<file path="config.mk">
export PLATFORM = asap7
export DESIGN_NAME = axi_addr_split
export DESIGN_NICKNAME = d
export VERILOG_FILES = /design/src/rtl/axi_addr_split_pkg.sv /design/src/rtl/axi_addr_decode.sv /design/src/rtl/axi_addr_split.sv
export SDC_FILE = /design/constraint.sdc
export NUM_CORES = 1
export LEC_CHECK = 0
export ABC_AREA = 1
export BUFFER_PORTS_ARGS = -buffer_cell BUFx4_ASAP7_75t_R
export CAP_MARGIN = 25
export CORE_AREA = 1.2 1.2 19.9 20.1
export CORNER = BC
export CTS_CLUSTER_DIAMETER = 5
export CTS_CLUSTER_SIZE = 24
export DETAILED_ROUTE_END_ITERATION = 10
export DIE_AREA = 0 0 21.1 21.3
export MAX_ROUTING_LAYER = M5
export PLACE_DENSITY = 0.66
export REMOVE_ABC_BUFFERS = 1
export SYNTH_ARGS = -nofsm -noshare
export SYNTH_HDL_FRONTEND = slang
export SYNTH_SLANG_ARGS = --single-unit
export TNS_END_PERCENT = 5
</file>
<file path="constraint.sdc">
# times in ps, capacitances in fF
create_clock -name clk -period 555 [get_ports clk]
set_input_delay 27.75 -clock clk [delete_from_list [all_inputs] [get_ports clk]]
set_output_delay 27.75 -clock clk [all_outputs]
set_load 1 [all_outputs]
</file>
<file path="src/rtl/axi_addr_split_pkg.sv">
// Shared definitions for the AXI3 address-decode splitter.
// Holds the response encodings, the FSM state encodings, the decode target
// and the default address windows used by axi_addr_split and axi_addr_decode.
package axi_addr_split_pkg;

  localparam int L_LEN_W   = 4;
  localparam int L_SIZE_W  = 3;
  localparam int L_BURST_W = 2;
  localparam int L_LOCK_W  = 2;
  localparam int L_CACHE_W = 4;
  localparam int L_PROT_W  = 3;

  localparam logic [1:0] RESP_OKAY   = 2'b00;
  localparam logic [1:0] RESP_DECERR = 2'b11;

  localparam logic [31:0] SRAM_BASE_DEF = 32'h0000_0000;
  localparam logic [31:0] SRAM_SIZE_DEF = 32'h0000_8000;
  localparam logic [31:0] MMIO_BASE_DEF = 32'h1FD0_0000;
  localparam logic [31:0] MMIO_SIZE_DEF = 32'h0001_0000;

  typedef enum logic [1:0] {RD_IDLE, RD_ADDR, RD_DATA, RD_ERR} rd_state_t;
  typedef enum logic [2:0] {WR_IDLE, WR_ADDR, WR_DATA, WR_RESP, WR_ERR, WR_ERRB} wr_state_t;
  typedef enum logic [1:0] {TGT_M0, TGT_M1, TGT_ERR} tgt_t;

  // M0 wins when both windows hit.
  function automatic tgt_t pick_target(input logic hit0, input logic hit1, input logic err);
    if (err) return TGT_ERR;
    if (hit0) return TGT_M0;
    return hit1 ? TGT_M1 : TGT_ERR;
  endfunction

endpackage

</file>
<file path="src/rtl/axi_addr_decode.sv">
// Combinational address-window decode.
// Ports: addr in; hit0 (SRAM window), hit1 (MMIO window), err (neither) out.
module axi_addr_decode
  import axi_addr_split_pkg::*;
#(
  parameter int                ADDR_W    = 32,
  parameter logic [ADDR_W-1:0] SRAM_BASE = SRAM_BASE_DEF,
  parameter logic [ADDR_W-1:0] SRAM_SIZE = SRAM_SIZE_DEF,
  parameter logic [ADDR_W-1:0] MMIO_BASE = MMIO_BASE_DEF,
  parameter logic [ADDR_W-1:0] MMIO_SIZE = MMIO_SIZE_DEF
) (
  input  logic [ADDR_W-1:0] addr,
  output logic              hit0,
  output logic              hit1,
  output logic              err
);

  // Window sizes are powers of two, so masking off the offset bits leaves the base.
  localparam logic [ADDR_W-1:0] SRAM_MASK = ~(SRAM_SIZE - ADDR_W'(1));
  localparam logic [ADDR_W-1:0] MMIO_MASK = ~(MMIO_SIZE - ADDR_W'(1));

  assign hit0 = (addr & SRAM_MASK) == SRAM_BASE;
  assign hit1 = (addr & MMIO_MASK) == MMIO_BASE;
  assign err  = ~hit0 & ~hit1;

endmodule

</file>
<file path="src/rtl/axi_addr_split.sv">
// Single-master, two-slave AXI3 address splitter.
// s_*  : CPU-facing slave port (AW/W/B/AR/R).
// m0_* : SRAM window port, m1_* : MMIO window port (directions mirrored).
// Addresses outside both windows complete locally with DECERR.
// One outstanding transaction per direction; read and write FSMs are independent.
// resetn is asynchronous and active-high.
module axi_addr_split
  import axi_addr_split_pkg::*;
#(
  parameter int                ID_W      = 4,
  parameter int                ADDR_W    = 32,
  parameter int                DATA_W    = 32,
  parameter logic [ADDR_W-1:0] SRAM_BASE = SRAM_BASE_DEF,
  parameter logic [ADDR_W-1:0] SRAM_SIZE = SRAM_SIZE_DEF,
  parameter logic [ADDR_W-1:0] MMIO_BASE = MMIO_BASE_DEF,
  parameter logic [ADDR_W-1:0] MMIO_SIZE = MMIO_SIZE_DEF
) (
  input  logic clk, input logic resetn,
  // CPU write address / data / response
  input  logic [ID_W-1:0] s_awid, input logic [ADDR_W-1:0] s_awaddr, input logic [3:0] s_awlen,
  input  logic [2:0] s_awsize, input logic [1:0] s_awburst, input logic [1:0] s_awlock,
  input  logic [3:0] s_awcache, input logic [2:0] s_awprot, input logic s_awvalid, output logic s_awready,
  input  logic [ID_W-1:0] s_wid, input logic [DATA_W-1:0] s_wdata, input logic [DATA_W/8-1:0] s_wstrb,
  input  logic s_wlast, input logic s_wvalid, output logic s_wready,
  output logic [ID_W-1:0] s_bid, output logic [1:0] s_bresp, output logic s_bvalid, input logic s_bready,
  // CPU read address / data
  input  logic [ID_W-1:0] s_arid, input logic [ADDR_W-1:0] s_araddr, input logic [3:0] s_arlen,
  input  logic [2:0] s_arsize, input logic [1:0] s_arburst, input logic [1:0] s_arlock,
  input  logic [3:0] s_arcache, input logic [2:0] s_arprot, input logic s_arvalid, output logic s_arready,
  output logic [ID_W-1:0] s_rid, output logic [DATA_W-1:0] s_rdata, output logic [1:0] s_rresp,
  output logic s_rlast, output logic s_rvalid, input logic s_rready,
  // M0 (SRAM)
  output logic [ID_W-1:0] m0_awid, output logic [ADDR_W-1:0] m0_awaddr, output logic [3:0] m0_awlen,
  output logic [2:0] m0_awsize, output logic [1:0] m0_awburst, output logic [1:0] m0_awlock,
  output logic [3:0] m0_awcache, output logic [2:0] m0_awprot, output logic m0_awvalid, input logic m0_awready,
  output logic [ID_W-1:0] m0_wid, output logic [DATA_W-1:0] m0_wdata, output logic [DATA_W/8-1:0] m0_wstrb,
  output logic m0_wlast, output logic m0_wvalid, input logic m0_wready,
  input  logic [ID_W-1:0] m0_bid, input logic [1:0] m0_bresp, input logic m0_bvalid, output logic m0_bready,
  output logic [ID_W-1:0] m0_arid, output logic [ADDR_W-1:0] m0_araddr, output logic [3:0] m0_arlen,
  output logic [2:0] m0_arsize, output logic [1:0] m0_arburst, output logic [1:0] m0_arlock,
  output logic [3:0] m0_arcache, output logic [2:0] m0_arprot, output logic m0_arvalid, input logic m0_arready,
  input  logic [ID_W-1:0] m0_rid, input logic [DATA_W-1:0] m0_rdata, input logic [1:0] m0_rresp,
  input  logic m0_rlast, input logic m0_rvalid, output logic m0_rready,
  // M1 (MMIO)
  output logic [ID_W-1:0] m1_awid, output logic [ADDR_W-1:0] m1_awaddr, output logic [3:0] m1_awlen,
  output logic [2:0] m1_awsize, output logic [1:0] m1_awburst, output logic [1:0] m1_awlock,
  output logic [3:0] m1_awcache, output logic [2:0] m1_awprot, output logic m1_awvalid, input logic m1_awready,
  output logic [ID_W-1:0] m1_wid, output logic [DATA_W-1:0] m1_wdata, output logic [DATA_W/8-1:0] m1_wstrb,
  output logic m1_wlast, output logic m1_wvalid, input logic m1_wready,
  input  logic [ID_W-1:0] m1_bid, input logic [1:0] m1_bresp, input logic m1_bvalid, output logic m1_bready,
  output logic [ID_W-1:0] m1_arid, output logic [ADDR_W-1:0] m1_araddr, output logic [3:0] m1_arlen,
  output logic [2:0] m1_arsize, output logic [1:0] m1_arburst, output logic [1:0] m1_arlock,
  output logic [3:0] m1_arcache, output logic [2:0] m1_arprot, output logic m1_arvalid, input logic m1_arready,
  input  logic [ID_W-1:0] m1_rid, input logic [DATA_W-1:0] m1_rdata, input logic [1:0] m1_rresp,
  input  logic m1_rlast, input logic m1_rvalid, output logic m1_rready
);

  // Packed address payload: {id, addr, len, size, burst, lock, cache, prot}.
  localparam int AX_W = ID_W + ADDR_W + L_LEN_W + L_SIZE_W + L_BURST_W + L_LOCK_W + L_CACHE_W + L_PROT_W;

  rd_state_t         rd_state_q, rd_state_d;
  wr_state_t         wr_state_q, wr_state_d;
  tgt_t              ar_tgt_q, ar_tgt_d, aw_tgt_q, aw_tgt_d, ar_tgt_new, aw_tgt_new;
  logic [AX_W-1:0]   ar_pl_q, ar_pl_d, aw_pl_q, aw_pl_d;
  logic [3:0]        rcnt_q, rcnt_d;
  logic              ar_hit0, ar_hit1, ar_err, aw_hit0, aw_hit1, aw_err;

  axi_addr_decode #(.ADDR_W(ADDR_W), .SRAM_BASE(SRAM_BASE), .SRAM_SIZE(SRAM_SIZE),
                    .MMIO_BASE(MMIO_BASE), .MMIO_SIZE(MMIO_SIZE))
    u_ar_dec (.addr(s_araddr), .hit0(ar_hit0), .hit1(ar_hit1), .err(ar_err));
  axi_addr_decode #(.ADDR_W(ADDR_W), .SRAM_BASE(SRAM_BASE), .SRAM_SIZE(SRAM_SIZE),
                    .MMIO_BASE(MMIO_BASE), .MMIO_SIZE(MMIO_SIZE))
    u_aw_dec (.addr(s_awaddr), .hit0(aw_hit0), .hit1(aw_hit1), .err(aw_err));

  assign ar_tgt_new = pick_target(ar_hit0, ar_hit1, ar_err);
  assign aw_tgt_new = pick_target(aw_hit0, aw_hit1, aw_err);

  // Registered payload goes to both ports; only the selected port sees valid.
  assign {m0_arid, m0_araddr, m0_arlen, m0_arsize, m0_arburst, m0_arlock, m0_arcache, m0_arprot} = ar_pl_q;
  assign {m1_arid, m1_araddr, m1_arlen, m1_arsize, m1_arburst, m1_arlock, m1_arcache, m1_arprot} = ar_pl_q;
  assign {m0_awid, m0_awaddr, m0_awlen, m0_awsize, m0_awburst, m0_awlock, m0_awcache, m0_awprot} = aw_pl_q;
  assign {m1_awid, m1_awaddr, m1_awlen, m1_awsize, m1_awburst, m1_awlock, m1_awcache, m1_awprot} = aw_pl_q;
  assign {m0_wid, m0_wdata, m0_wstrb, m0_wlast} = {s_wid, s_wdata, s_wstrb, s_wlast};
  assign {m1_wid, m1_wdata, m1_wstrb, m1_wlast} = {s_wid, s_wdata, s_wstrb, s_wlast};

  always_ff @(posedge clk or posedge resetn) begin
    if (resetn) begin
      rd_state_q <= RD_IDLE;
      wr_state_q <= WR_IDLE;
      ar_tgt_q   <= TGT_M0;
      aw_tgt_q   <= TGT_M0;
      ar_pl_q    <= '0;
      aw_pl_q    <= '0;
      rcnt_q     <= '0;
    end else begin
      rd_state_q <= rd_state_d;
      wr_state_q <= wr_state_d;
      ar_tgt_q   <= ar_tgt_d;
      aw_tgt_q   <= aw_tgt_d;
      ar_pl_q    <= ar_pl_d;
      aw_pl_q    <= aw_pl_d;
      rcnt_q     <= rcnt_d;
    end
  end

  // Read path
  always_comb begin
    rd_state_d = rd_state_q;
    ar_tgt_d   = ar_tgt_q;
    ar_pl_d    = ar_pl_q;
    rcnt_d     = rcnt_q;
    s_arready  = 1'b0;
    m0_arvalid = 1'b0;
    m1_arvalid = 1'b0;
    m0_rready  = 1'b0;
    m1_rready  = 1'b0;
    s_rvalid   = 1'b0;
    s_rid      = '0;
    s_rdata    = '0;
    s_rresp    = RESP_OKAY;
    s_rlast    = 1'b0;
    case (rd_state_q)
      RD_IDLE: begin
        s_arready = 1'b1;
        if (s_arvalid) begin
          ar_pl_d    = {s_arid, s_araddr, s_arlen, s_arsize, s_arburst, s_arlock, s_arcache, s_arprot};
          ar_tgt_d   = ar_tgt_new;
          rcnt_d     = s_arlen;
          rd_state_d = (ar_tgt_new == TGT_ERR) ? RD_ERR : RD_ADDR;
        end
      end
      RD_ADDR: begin
        if (ar_tgt_q == TGT_M0) begin
          m0_arvalid = 1'b1;
          if (m0_arready) rd_state_d = RD_DATA;
        end else begin
          m1_arvalid = 1'b1;
          if (m1_arready) rd_state_d = RD_DATA;
        end
      end
      RD_DATA: begin
        if (ar_tgt_q == TGT_M0) begin
          {s_rid, s_rdata, s_rresp, s_rlast, s_rvalid} = {m0_rid, m0_rdata, m0_rresp, m0_rlast, m0_rvalid};
          m0_rready = s_rready;
          if (m0_rvalid && s_rready && m0_rlast) rd_state_d = RD_IDLE;
        end else begin
          {s_rid, s_rdata, s_rresp, s_rlast, s_rvalid} = {m1_rid, m1_rdata, m1_rresp, m1_rlast, m1_rvalid};
          m1_rready = s_rready;
          if (m1_rvalid && s_rready && m1_rlast) rd_state_d = RD_IDLE;
        end
      end
      RD_ERR: begin
        // Counter holds the beats remaining after the current one; stops at zero.
        s_rvalid = 1'b1;
        s_rid    = ar_pl_q[AX_W-1 -: ID_W];
        s_rresp  = RESP_DECERR;
        s_rlast  = (rcnt_q == 4'd0);
        if (s_rready) begin
          if (rcnt_q == 4'd0) rd_state_d = RD_IDLE;
          else                rcnt_d     = rcnt_q - 4'd1;
        end
      end
      default: rd_state_d = RD_IDLE;
    endcase
  end

  // Write path
  always_comb begin
    wr_state_d = wr_state_q;
    aw_tgt_d   = aw_tgt_q;
    aw_pl_d    = aw_pl_q;
    s_awready  = 1'b0;
    s_wready   = 1'b0;
    m0_awvalid = 1'b0;
    m1_awvalid = 1'b0;
    m0_wvalid  = 1'b0;
    m1_wvalid  = 1'b0;
    m0_bready  = 1'b0;
    m1_bready  = 1'b0;
    s_bvalid   = 1'b0;
    s_bid      = '0;
    s_bresp    = RESP_OKAY;
    case (wr_state_q)
      WR_IDLE: begin
        s_awready = 1'b1;
        if (s_awvalid) begin
          aw_pl_d    = {s_awid, s_awaddr, s_awlen, s_awsize, s_awburst, s_awlock, s_awcache, s_awprot};
          aw_tgt_d   = aw_tgt_new;
          wr_state_d = (aw_tgt_new == TGT_ERR) ? WR_ERR : WR_ADDR;
        end
      end
      WR_ADDR: begin
        // W stays stalled (s_wready=0) until the downstream AW handshake.
        if (aw_tgt_q == TGT_M0) begin
          m0_awvalid = 1'b1;
          if (m0_awready) wr_state_d = WR_DATA;
        end else begin
          m1_awvalid = 1'b1;
          if (m1_awready) wr_state_d = WR_DATA;
        end
      end
      WR_DATA: begin
        if (aw_tgt_q == TGT_M0) begin
          m0_wvalid = s_wvalid;
          s_wready  = m0_wready;
        end else begin
          m1_wvalid = s_wvalid;
          s_wready  = m1_wready;
        end
        if (s_wvalid && s_wready && s_wlast) wr_state_d = WR_RESP;
      end
      WR_RESP: begin
        if (aw_tgt_q == TGT_M0) begin
          {s_bid, s_bresp, s_bvalid} = {m0_bid, m0_bresp, m0_bvalid};
          m0_bready = s_bready;
        end else begin
          {s_bid, s_bresp, s_bvalid} = {m1_bid, m1_bresp, m1_bvalid};
          m1_bready = s_bready;
        end
        if (s_bvalid && s_bready) wr_state_d = WR_IDLE;
      end
      WR_ERR: begin
        s_wready = 1'b1;
        if (s_wvalid && s_wlast) wr_state_d = WR_ERRB;
      end
      WR_ERRB: begin
        s_bvalid = 1'b1;
        s_bid    = aw_pl_q[AX_W-1 -: ID_W];
        s_bresp  = RESP_DECERR;
        if (s_bready) wr_state_d = WR_IDLE;
      end
      default: wr_state_d = WR_IDLE;
    endcase
  end

endmodule
</file>
== Word level (Yosys, flattened, before mapping) ==
Index checks and enable logic that the tools add are counted.
Cells by class
  add/subtract/negate cells: 1
  equal/unequal tests: 27
  muxes and demuxes: 83
  bitwise logic cells: 6
  reductions and logical operators: 21
Operators with widths (count)
  zero test 32 bit: 2
  two-way mux 32 bit: 2
  two-way mux 2 bit: 22
  two-way mux 1 bit: 34
  == test 16 x 13 -> 1 bit, second input constant: 2
  two-way mux 3 bit: 9
  case mux 4 bit (2 select lines): 3
  two-way mux 4 bit: 5
  != test 2 bit, second input constant: 9
  != test 3 bit, second input constant: 6
  case mux 3 bit (6 select lines): 1
  AND reduction 7 bit: 2
  == test 2 bit, second input constant: 4
  logical AND 1 bit: 8
  case mux 1 bit (2 select lines): 4
  case mux 2 bit (2 select lines): 2
  case mux 2 bit (4 select lines): 1
  == test 3 x 2 -> 1 bit, second input constant: 2
  == test 3 bit, second input constant: 2
  zero test 2 bit: 3
  zero test 4 bit: 1
  inverter 1 bit: 4
  AND reduction 2 bit: 2
  AND reduction 4 bit: 1
  other kinds (6): 7
Word-level totals
  register bits after elaboration: 121
  bits of input ports: 256
  output and inout bits: 358
  logic and storage cells: 145

== Logic depth before layout (Yosys ltp) ==
Gate-level depths: netlist (run 1).
  depth after elaboration: 11
  depth in mapped cells: 9
  mapped depth without buffers: 9

== Hierarchy ==
From an unflattened synthesis (run 1), not the netlist that was laid out.
Unflattened totals
  cell total of the unflattened synthesis: 1012
  area, all modules: 120.023 µm²
By module, submodules not included
  axi_addr_split: times used 1, cells an instance 938, area an instance 113.112 µm², seq. area each 45.869 µm²
  axi_addr_decode: times used 2, cells an instance 37, area an instance 3.455 µm², seq. area each 0.000 µm²

== Worst setup path after synthesis (run 1) ==
No wires, ideal clock.
  kind: reg-to-output
  from: register rd_state_q[0]
  to: output port s_rdata[28]
  data arrival time: 165.1 ps
  data required time: 527.2 ps
  path slack: 362.2 ps
  cell stages (with the launch flop): 7
  path buffers: 2
  path through: DFFASRHQNx1 INVx2 NOR2x1 BUFx2 BUFx2 OA21x2 OA21x2
Between the ends
  longest elaborated chain between the ends: 2
Ends and longest elaborated chain
  from (decl): RTL line axi_addr_split.sv:61  | rd_state_t rd_state_q, rd_state_d;
  from (signal assigned): RTL line axi_addr_split.sv:96  | rd_state_q <= rd_state_d;
  == test 2 bit: RTL line axi_addr_split.sv:122  | case (rd_state_q)
  two-way mux 32 bit: RTL line axi_addr_split.sv:122
  to (decl): RTL line axi_addr_split.sv:30  | output logic [ID_W-1:0] s_rid, output logic [DATA_W-1:0] s_rdata, output logic [1:0] s_rresp,
Every way passes these cells.

== Final worst setup path (run 1) ==
  from: register ar_tgt_q[0]
  to: output port s_rresp[0]
Between the ends
  longest elaborated chain between the ends: 3
Ends and longest elaborated chain
  from (decl): RTL line axi_addr_split.sv:63  | tgt_t ar_tgt_q, ar_tgt_d, aw_tgt_q, aw_tgt_d, ar_tgt_new, aw_tgt_new;
  from (signal assigned): RTL line axi_addr_split.sv:98  | ar_tgt_q <= ar_tgt_d;
  zero test 2 bit: RTL line axi_addr_split.sv:142  | if (ar_tgt_q == TGT_M0) begin
  two-way mux 2 bit: RTL line axi_addr_split.sv:142
  case mux 2 bit (2 select lines): RTL line axi_addr_split.sv:122
  to (decl): RTL line axi_addr_split.sv:30
Every way passes these cells.

==> results of run 1 <==
==> registers in the layout (all words and copies together) (netlist names) <==
register / cells
wr_state_q: 3
ar_tgt_q: 2
aw_tgt_q: 2
rd_state_q: 2
ar_pl_q: 54
rcnt_q: 4
aw_pl_q: 54
==> power breakdown <==
part / switching, mW / leakage [nW] / internal [mW]
clock: 0.146 / 4.98 / 0.246
sequential: 0.139 / 13.9 / 0.556
combinational: 0.598 / 78.5 / 0.966
==> kinds of logic after synthesis <==
kind of cell / share of synthesized area
AOI/OAI and AO/OA: 0.204
DFF: 0.397
other: 0.000379
and+or+nand+nor: 0.186
xor gates and xnor gates: 0.00139
buffers and inverters: 0.211
==> timing repair <==
action	in CTS	in global routing
setup buffers	0	0
setup endpoints to repair	0	0
gates resized for setup	0	0
hold buffers	219	0
endpoints found under the hold margin	151	0
==> final cells by class <==
type / instances / area share
inverters: 145 / 0.0365
well taps: 138 / 0.0224
flip-flops and latches: 121 / 0.255
clock buffers: 25 / 0.0267
multi-input cells: 476 / 0.253
repair buffers: 716 / 0.373
clock inverters: 7 / 0.00349
tie cells: 121 / 0.0295
==> stage by stage <==
stage / utilization / worst slack (ps) / cell area, um2
after floorplan: - / 130 / 103
after global placement: 0.455 / 278 / 158
after detailed placement: 0.456 / 272 / 158
after CTS: 0.517 / 222 / 180
after global routing: 0.517 / 208 / 180
final: 0.517 / 219 / 180
==> cells in the final DEF, fill, tap and decap left out, types with 19 or more instances in the layout <==
master,instances
OA21x2,68
TIEHIx1,121
INVx1,137
AND3x1,23
DFFASRHQNx1,121
OAI21x1,19
AO21x1,134
NAND2x1,27
BUFx2,221
NOR2x1,150
BUFx4,494
==> worst max-delay path, stage by stage, from the launching register on <==
cell	delay [ps]
DFFASRHQNx1	62
NAND2x2	70
INVx4	47
AO21x1	26
AND2x2	15
BUFx4	18
==> metal layers <==
| layer | part of all wire | vias up | routed length, um |
|---|---|---|---|
| M7 | 0 | - | 0 |
| M5 | 0.068 | 0 | 282 |
| M3 | 0.39 | 943 | 1620 |
| M1 | - | 3976 | - |
| M6 | 0 | 0 | 0 |
| M2 | 0.35 | 5546 | 1480 |
| M4 | 0.19 | 369 | 782 |
==> final timing paths <==
path | slack, ps | cells past startpoint | from | end
max | 219 | 5 | ar_tgt_q[0] | s_rresp[0]
min | 2 | 4 | resetn | ar_pl_q[4]
max reg2reg | 253 | 6 | wr_state_q[0] | aw_pl_q[48]
min reg2reg | 53 | 3 | rcnt_q[3] | rcnt_q[3]
max in group asynchronous | 417 | 6 | resetn | aw_pl_q[47]
min in group clk | 3 | 4 | s_awvalid | aw_tgt_q[1]
==> results.py, run 1 <==
metrics = {
    "run_status": {
        "status": "complete, no violations",
    },
    "drt": {
        "first_pass_iters": 3,
        "drt_iter0_markers": 179,
        "wl_um": 4170,
        "num_vias": 10800,
        "drc": 0,
        "antenna_left": 0,
        "avgRoutedWirePerCell_um": 2.38,
        "via_per_inst": 6.19,
    },
    "worst_setup_path": {
        "critPathRequiredTime_ps": 527,
        "endpoint_kind": "primary output",
        "start_kind": "register",
        "arrival_ps": 308,
        "cp_max_fo": 46,
        "crit_type": "register to primary output",
    },
    "global_route": {
        "grt_max_degree": 70,
        "grt_pass1_wl_um": 6130,
        "grt_use_m4": 0.0972,
        "use_m3": 0.181,
        "grt_use_m2": 0.229,
        "first_global_vias": 10400,
        "busiest_layer": "M2",
        "globalRouteOverflowTotal": 0,
        "grt_usage": 0.143,
    },
    "cts": {
        "cts_num_sinks": 121,
        "clock_latency_ps": 62,
        "cts_tree": "built",
        "clock_path_buffers": 2,
        "cts_made_buffers": 17,
        "cts_root_buffer": "BUFx4",
        "cts.clk_slew.worst_paths_ps": 12,
        "cts_htree_levels": 4,
    },
    "synth": {
        "synth_top_area_frac": 0.397,
        "post-synth-top-count-cell": "BUFx2",
        "synth_common_cells": "BUFx2 (221), NOR2x1 (151), INVx1 (138), AO21x1 (134), DFFASRHQNx1 (121)",
        "ys_warn_count": 1,
        "synth_seq_cells": 121,
        "syn_avg_cell_area_um2": 0.118,
        "yosysSeqAreaShare": 0.397,
        "async_flop_share": 1.00,
        "synth_flop_cell": "DFFASRHQNx1",
        "synth_cells": 977,
        "synth_area_leaders": "DFFASRHQNx1 (40%), BUFx2 (14%), NOR2x1 (11%), AO21x1 (10%), OA21x2 (6.0%)",
        "syn_area_um2": 116,
        "netlist-cell-type-count": 27,
        "post-synth-top-area-cell": "DFFASRHQNx1",
    },
    "pwr": {
        "power_density_nw_per_um2": 14800,
        "power_mw": 2.65,
        "leakagePower_nw": 97.4,
        "max-vdd-ir-drop_mv": 3.40,
    },
    "placement": {
        "place_hpwl_um": 3370,
        "place_congestion": 0.618,
        "dp_cells": 1498,
        "io_buffers": 493,
    },
    "timing": {
        "rsz0062_at_grt": "no",
        "drv_slew": 0,
        "fin_crit_sh": 0.606,
        "timing.hold.ws_ps": 1.96,
        "finalSetupViolCount": 0,
        "max_freq_ghz": 2.97,
        "fin_tns_setup_ps": 0,
        "worst_pin_slew_ps": 190,
        "slew_headroom": 0.406,
        "period_minus_slack_ps": 336,
        "finClkSkew_ps": 3.76,
        "hold_violations": 0,
    },
    "layout": {
        "drive_above_1_share": 0.529,
        "multi_input_area_um2": 45.4,
        "syn_to_final_growth_pct": 55.4,
        "regArea_um2": 45.9,
        "finalNonFillerCells": 1749,
        "diodes": 0,
        "nFillCells": 1791,
        "fin_nets": 1854,
    },
    "floorplanning": {
        "dieArea_um2": 449,
        "start_util": 0.333,
        "ios": 614,
        "die_x_um": 21.1,
        "rows": 69,
        "coreArea_um2": 347,
        "die_y_um": 21.3,
    },
    "hold_path": {
        "worstHoldPathType": "input port to async pin",
    },
    "run": {
        "max-cap-violations": 0,
    },
}
(Power assumes the default switching activity.)
==> run 2: changes to the inputs <==
- clock period: 555 -> 330 ps (I/O delays scaled with it)
==> results.py, run 2 (same netlist as run 1, synthesis figures left out) <==
metrics = {
    "run_status": {
        "status": "complete, no violations",
    },
    "cts": {
        "clock_path_buffers": 2,
        "cts_root_buffer": "BUFx4",
        "cts_num_sinks": 121,
        "cts_tree": "built",
        "cts.clk_slew.worst_paths_ps": 11,
        "postCtsSetupBuffers": 0,
        "cts_made_buffers": 17,
        "clock_latency_ps": 62,
        "cts_htree_levels": 4,
    },
    "placement": {
        "io_buffers": 493,
        "place_hpwl_um": 3390,
        "dp_cells": 1505,
        "place_congestion": 0.618,
    },
    "timing": {
        "hold_violations": 0,
        "worst_pin_slew_ps": 154,
        "slew_headroom": 0.517,
        "finalSetupViolCount": 0,
        "rsz0062_at_grt": "no",
        "period_minus_slack_ps": 288,
        "finClkSkew_ps": 3.44,
        "drv_slew": 0,
        "fin_crit_sh": 0.873,
        "timing.hold.ws_ps": 1.62,
        "max_freq_ghz": 3.47,
    },
    "pwr": {
        "p_sw_frac": 0.333,
        "power_mw": 4.75,
        "p_comb_frac": 0.618,
        "p_int_mw": 3.17,
        "p_sw_mw": 1.58,
        "p_seq_frac": 0.247,
        "power_frac_clock": 0.135,
        "leakagePower_nw": 103,
        "power_density_nw_per_um2": 25200,
        "max-vdd-ir-drop_mv": 5.87,
    },
    "floorplanning": {
        "ios": 614,
        "start_util": 0.333,
        "coreArea_um2": 347,
        "die_y_um": 21.3,
        "die_x_um": 21.1,
        "rows": 69,
        "dieArea_um2": 449,
    },
    "layout": {
        "fin_util": 0.544,
        "final_cell_mix": "BUFx4 (494), BUFx2 (334), NOR2x1 (150)",
        "fin_nets": 1976,
        "finalNonFillerCells": 1871,
        "nFillCells": 1764,
        "drive_above_1_share": 0.562,
        "reg_top3": "ar_pl_q (54), aw_pl_q (54), rcnt_q (4)",
        "final_common_cell": "BUFx4",
        "diodes": 0,
        "syn_to_final_growth_pct": 63.4,
    },
    "worst_setup_path": {
        "crit_type": "register to primary output",
        "crit_path_cell_trace": "NAND2x2, BUFx3, AO21x1, AO21x1, AND2x2, BUFx4",
        "rr_endpoint": "aw_pl_q[15]",
        "start_kind": "register",
        "r2r_slack_ps": 86,
        "critPathRequiredTime_ps": 314,
        "cp_max_fo": 28,
        "crit_buf_inv": 2,
        "arrival_ps": 272,
        "reg2reg_depth": 6,
        "slowest_stage": "DFFASRHQNx1",
        "endpoint_kind": "primary output",
        "max_stage_delay_ps": 61,
        "reg2reg_from": "wr_state_q[2]",
        "cp_common_cell": "AO21x1",
        "path_delay_family": "flip-flops",
    },
    "drt": {
        "antenna_left": 0,
        "drc": 0,
        "drt_iter0_markers": 144,
        "num_vias": 11200,
        "wl_um": 4290,
        "avgRoutedWirePerCell_um": 2.29,
        "first_pass_iters": 3,
        "via_per_inst": 5.99,
    },
    "run": {
        "max-cap-violations": 0,
    },
    "hold_path": {
        "worstHoldPathType": "input port to register",
        "min_to": "wr_state_q[1]",
        "hp-start": "m0_awready",
        "holdPathStages": 6,
    },
    "global_route": {
        "use_m3": 0.188,
        "grt_max_degree": 56,
        "grt_use_m2": 0.232,
        "first_global_vias": 10700,
        "grt_usage": 0.146,
        "grt_pass1_wl_um": 6260,
        "busiest_layer": "M2",
        "grt_use_m4": 0.0962,
        "globalRouteOverflowTotal": 0,
    },
}
run 2: cell count changes in the layout (fill, tap and decap cells not counted):
cell          change
BUFx2           +113
BUFx3             +5
BUFx6f            +3
CKINVDCx5p33      +2
INVx3             +2
BUFx12            -1
BUFx16f           -1
BUFx8             -1
run 2: worst max path at each step:
stage	from	end	cells past startpoint
after floorplan	rd_state_q[1]	rcnt_q[3]	3
final	ar_tgt_q[0]	s_rresp[1]	6
after global routing	ar_tgt_q[0]	s_rresp[0]	6
after detailed placement	ar_tgt_q[0]	rd_state_q[1]	8
after global placement	ar_tgt_q[0]	rd_state_q[1]	8
after CTS	ar_tgt_q[0]	s_rresp[1]	6
run 2: area by class of cell:
type | count | area [um2] | area share
clock inverter | 11 | 1.41 | 0.00749
sequential | 121 | 45.9 | 0.243
tap | 138 | 4.02 | 0.0213
clock buffer | 21 | 4.24 | 0.0225
timing repair buffer | 838 | 75.9 | 0.402
tie | 121 | 5.29 | 0.0280
inverter | 145 | 6.55 | 0.0347
multi-input combinational | 476 | 45.4 | 0.241
run 2: worst reg2reg max path, stage delays in order, from the launching register on:
cell,delay [ps]
DFFASRHQNx1,67
NAND2x2,28
NOR2x2,39
BUFx3,56
NOR2x1,14
AO21x1,13
BUFx2,13
run 2: per-layer routing:
metal	part of all wire	wire, um
M2	0.35	1520
M3	0.40	1710
M4	0.18	785
M5	0.066	282
M6	0	0
M7	0	0
run 2: power by group through the flow:
| stage | Combinational, mW | Sequential (mW) | Clock, mW |
|---|---|---|---|
| final | 2.93 | 1.17 | 0.643 |
| after global routing | 3.06 | 1.19 | 0.671 |
| after CTS | 2.92 | 1.17 | 0.651 |
| after detailed placement | 2.57 | 1.18 | 0 |
| after global placement | 2.56 | 1.17 | 0 |
| after floorplan | 1.33 | 1.15 | 0 |
run 2: per-stage QoR:
| stage | setup WS (ps) | area, um2 | setup TNS [ps] |
|---|---|---|---|
| after global routing | 28.3 | 189 | 0 |
| after CTS | 41.4 | 187 | 0 |
| after global placement | 101 | 159 | 0 |
| after floorplan | -95.4 | 103 | -8806 |
| final | 42.0 | 189 | 0 |
| after detailed placement | 96.9 | 159 | 0 |
run 2: repair_timing:
action / in CTS / in global routing
setup endpoints to repair: 0 / 0
endpoints found under the hold margin: 171 / 36
resized for setup: 0 / 0
hold buffers: 309 / 25
==> run 3: changes to the inputs <==
- ABC_CLOCK_PERIOD_IN_PS: unset -> 340
- clock period: 330 -> 340 ps (I/O delays scaled with it)
==> results.py, run 3 (same netlist as run 1, synthesis figures left out) <==
metrics = {
    "worst_setup_path": {
        "rr_endpoint": "rd_state_q[1]",
        "r2r_slack_ps": 90,
        "startpoint": "ar_tgt_q[0]",
        "crit_path_cell_trace": "NAND2x2, INVx4, AO21x1, AND2x2, BUFx4",
        "start_kind": "register",
        "max_stage_delay_ps": 61,
        "crit_type": "register to primary output",
        "arrival_ps": 272,
        "worstSetupEndpoint": "s_rresp[0]",
        "reg2reg_depth": 8,
        "reg2reg_from": "ar_tgt_q[0]",
        "endpoint_kind": "primary output",
        "slowest_stage": "DFFASRHQNx1",
        "critPathRequiredTime_ps": 323,
        "cp_max_fo": 36,
    },
    "floorplanning": {
        "die_x_um": 21.1,
        "coreArea_um2": 347,
        "start_util": 0.333,
        "rows": 69,
        "ios": 614,
        "dieArea_um2": 449,
        "die_y_um": 21.3,
    },
    "drt": {
        "num_vias": 11200,
        "drc": 0,
        "first_pass_iters": 4,
        "antenna_left": 0,
        "drt_iter0_markers": 170,
        "via_per_inst": 5.95,
        "wl_um": 4260,
        "avgRoutedWirePerCell_um": 2.27,
    },
    "timing": {
        "max_freq_ghz": 3.46,
        "rsz0062_at_grt": "no",
        "finalSetupViolCount": 0,
        "finClkSkew_ps": 4.49,
        "worst_pin_slew_ps": 101,
        "period_minus_slack_ps": 289,
        "slew_headroom": 0.684,
        "drv_slew": 0,
        "hold_violations": 0,
        "fin_crit_sh": 0.850,
    },
    "global_route": {
        "grt_max_degree": 57,
        "first_global_vias": 10700,
        "grt_usage": 0.146,
        "grt_pass1_wl_um": 6250,
        "globalRouteOverflowTotal": 0,
    },
    "layout": {
        "final_cell_mix": "BUFx4 (494), BUFx2 (337), NOR2x1 (150)",
        "fin_nets": 1980,
        "drive_above_1_share": 0.563,
        "diodes": 0,
        "final_common_cell": "BUFx4",
        "reg_top3": "ar_pl_q (54), aw_pl_q (54), rcnt_q (4)",
        "syn_to_final_growth_pct": 63.5,
        "fin_util": 0.544,
    },
    "cts": {
        "clock_latency_ps": 64,
        "cts_num_sinks": 121,
        "clock_path_buffers": 2,
        "cts.clk_slew.worst_paths_ps": 12,
        "cts_resized": 0,
        "cts_root_buffer": "BUFx4",
        "cts_tree": "built",
        "cts_htree_levels": 4,
        "cts_made_buffers": 17,
    },
    "placement": {
        "place_hpwl_um": 3390,
        "place_congestion": 0.615,
        "io_buffers": 493,
    },
    "run_status": {
        "status": "complete, no violations",
    },
    "pwr": {
        "power_density_nw_per_um2": 24400,
        "leakagePower_nw": 103,
        "power_mw": 4.61,
        "max-vdd-ir-drop_mv": 6.07,
    },
    "run": {
        "max-cap-violations": 0,
    },
    "hold_path": {
        "holdPathStages": 6,
        "worstHoldPathType": "input port to register",
    },
}
[run 3: final cells by class]
cell class,instances,area [um2]
clock buffer,21,4.24
multi-input combinational,476,45.4
timing repair buffer,842,76.3
tie,121,5.29
inverter,145,6.55
clock inverter,11,1.21
sequential,121,45.9
fill,1842,158
tap,138,4.02
[run 3: metal layers]
metal,part of all wire,global-route usage,up-vias,routed length (um)
M1,-,-,4228,-
M2,0.36,0.230,5663,1520
M3,0.39,0.185,894,1670
M4,0.19,0.101,368,792
M5,0.066,0.0456,0,283
M6,0,-,0,0
M7,0,-,-,0
[run 3: what timing repair did]
action	CTS	global route
setup buffers	0	0
hold endpoints to repair	153	13
hold buffers	310	27
[run 3: worst min path at each step]
stage	from	end
after floorplan	s_arprot[0]	ar_pl_q[0]
after global placement	s_wdata[20]	m0_wdata[20]
after detailed placement	resetn	ar_pl_q[4]
after CTS	s_awaddr[15]	aw_pl_q[33]
after global routing	m0_arready	rd_state_q[0]
final	m1_awready	wr_state_q[1]
[run 3: through the flow]
| step | instances | hold WS [ps] | worst slack, ps | cell area (um2) | TNS (ps) |
|---|---|---|---|---|---|
| floorplan | 863 | 19.9 | -85.4 | 103 | -7666 |
| global placement | 1505 | 34.0 | 107 | 159 | 0 |
| detailed placement | 1506 | 32.5 | 107 | 159 | 0 |
| CTS | 1848 | -26.9 | 49.4 | 187 | 0 |
| global route | 1875 | 0.878 | 40.2 | 189 | 0 |
| finish | 1875 | 2.29 | 51.0 | 189 | 0 |
[run 3: critical path, delay by kind of cell (launching register included)]
kind	cells	cell delay [ps]
AOI/OAI and AO/OA	1	25
buffers and inverters	2	51
DFF	1	61
and+or+nand+nor	2	57
[run 3: power breakdown]
part / internal (mW) / total [mW] / switching (mW)
Clock: 0.371 / 0.626 / 0.256
Sequential: 0.907 / 1.13 / 0.226
Combinational: 1.80 / 2.85 / 1.05
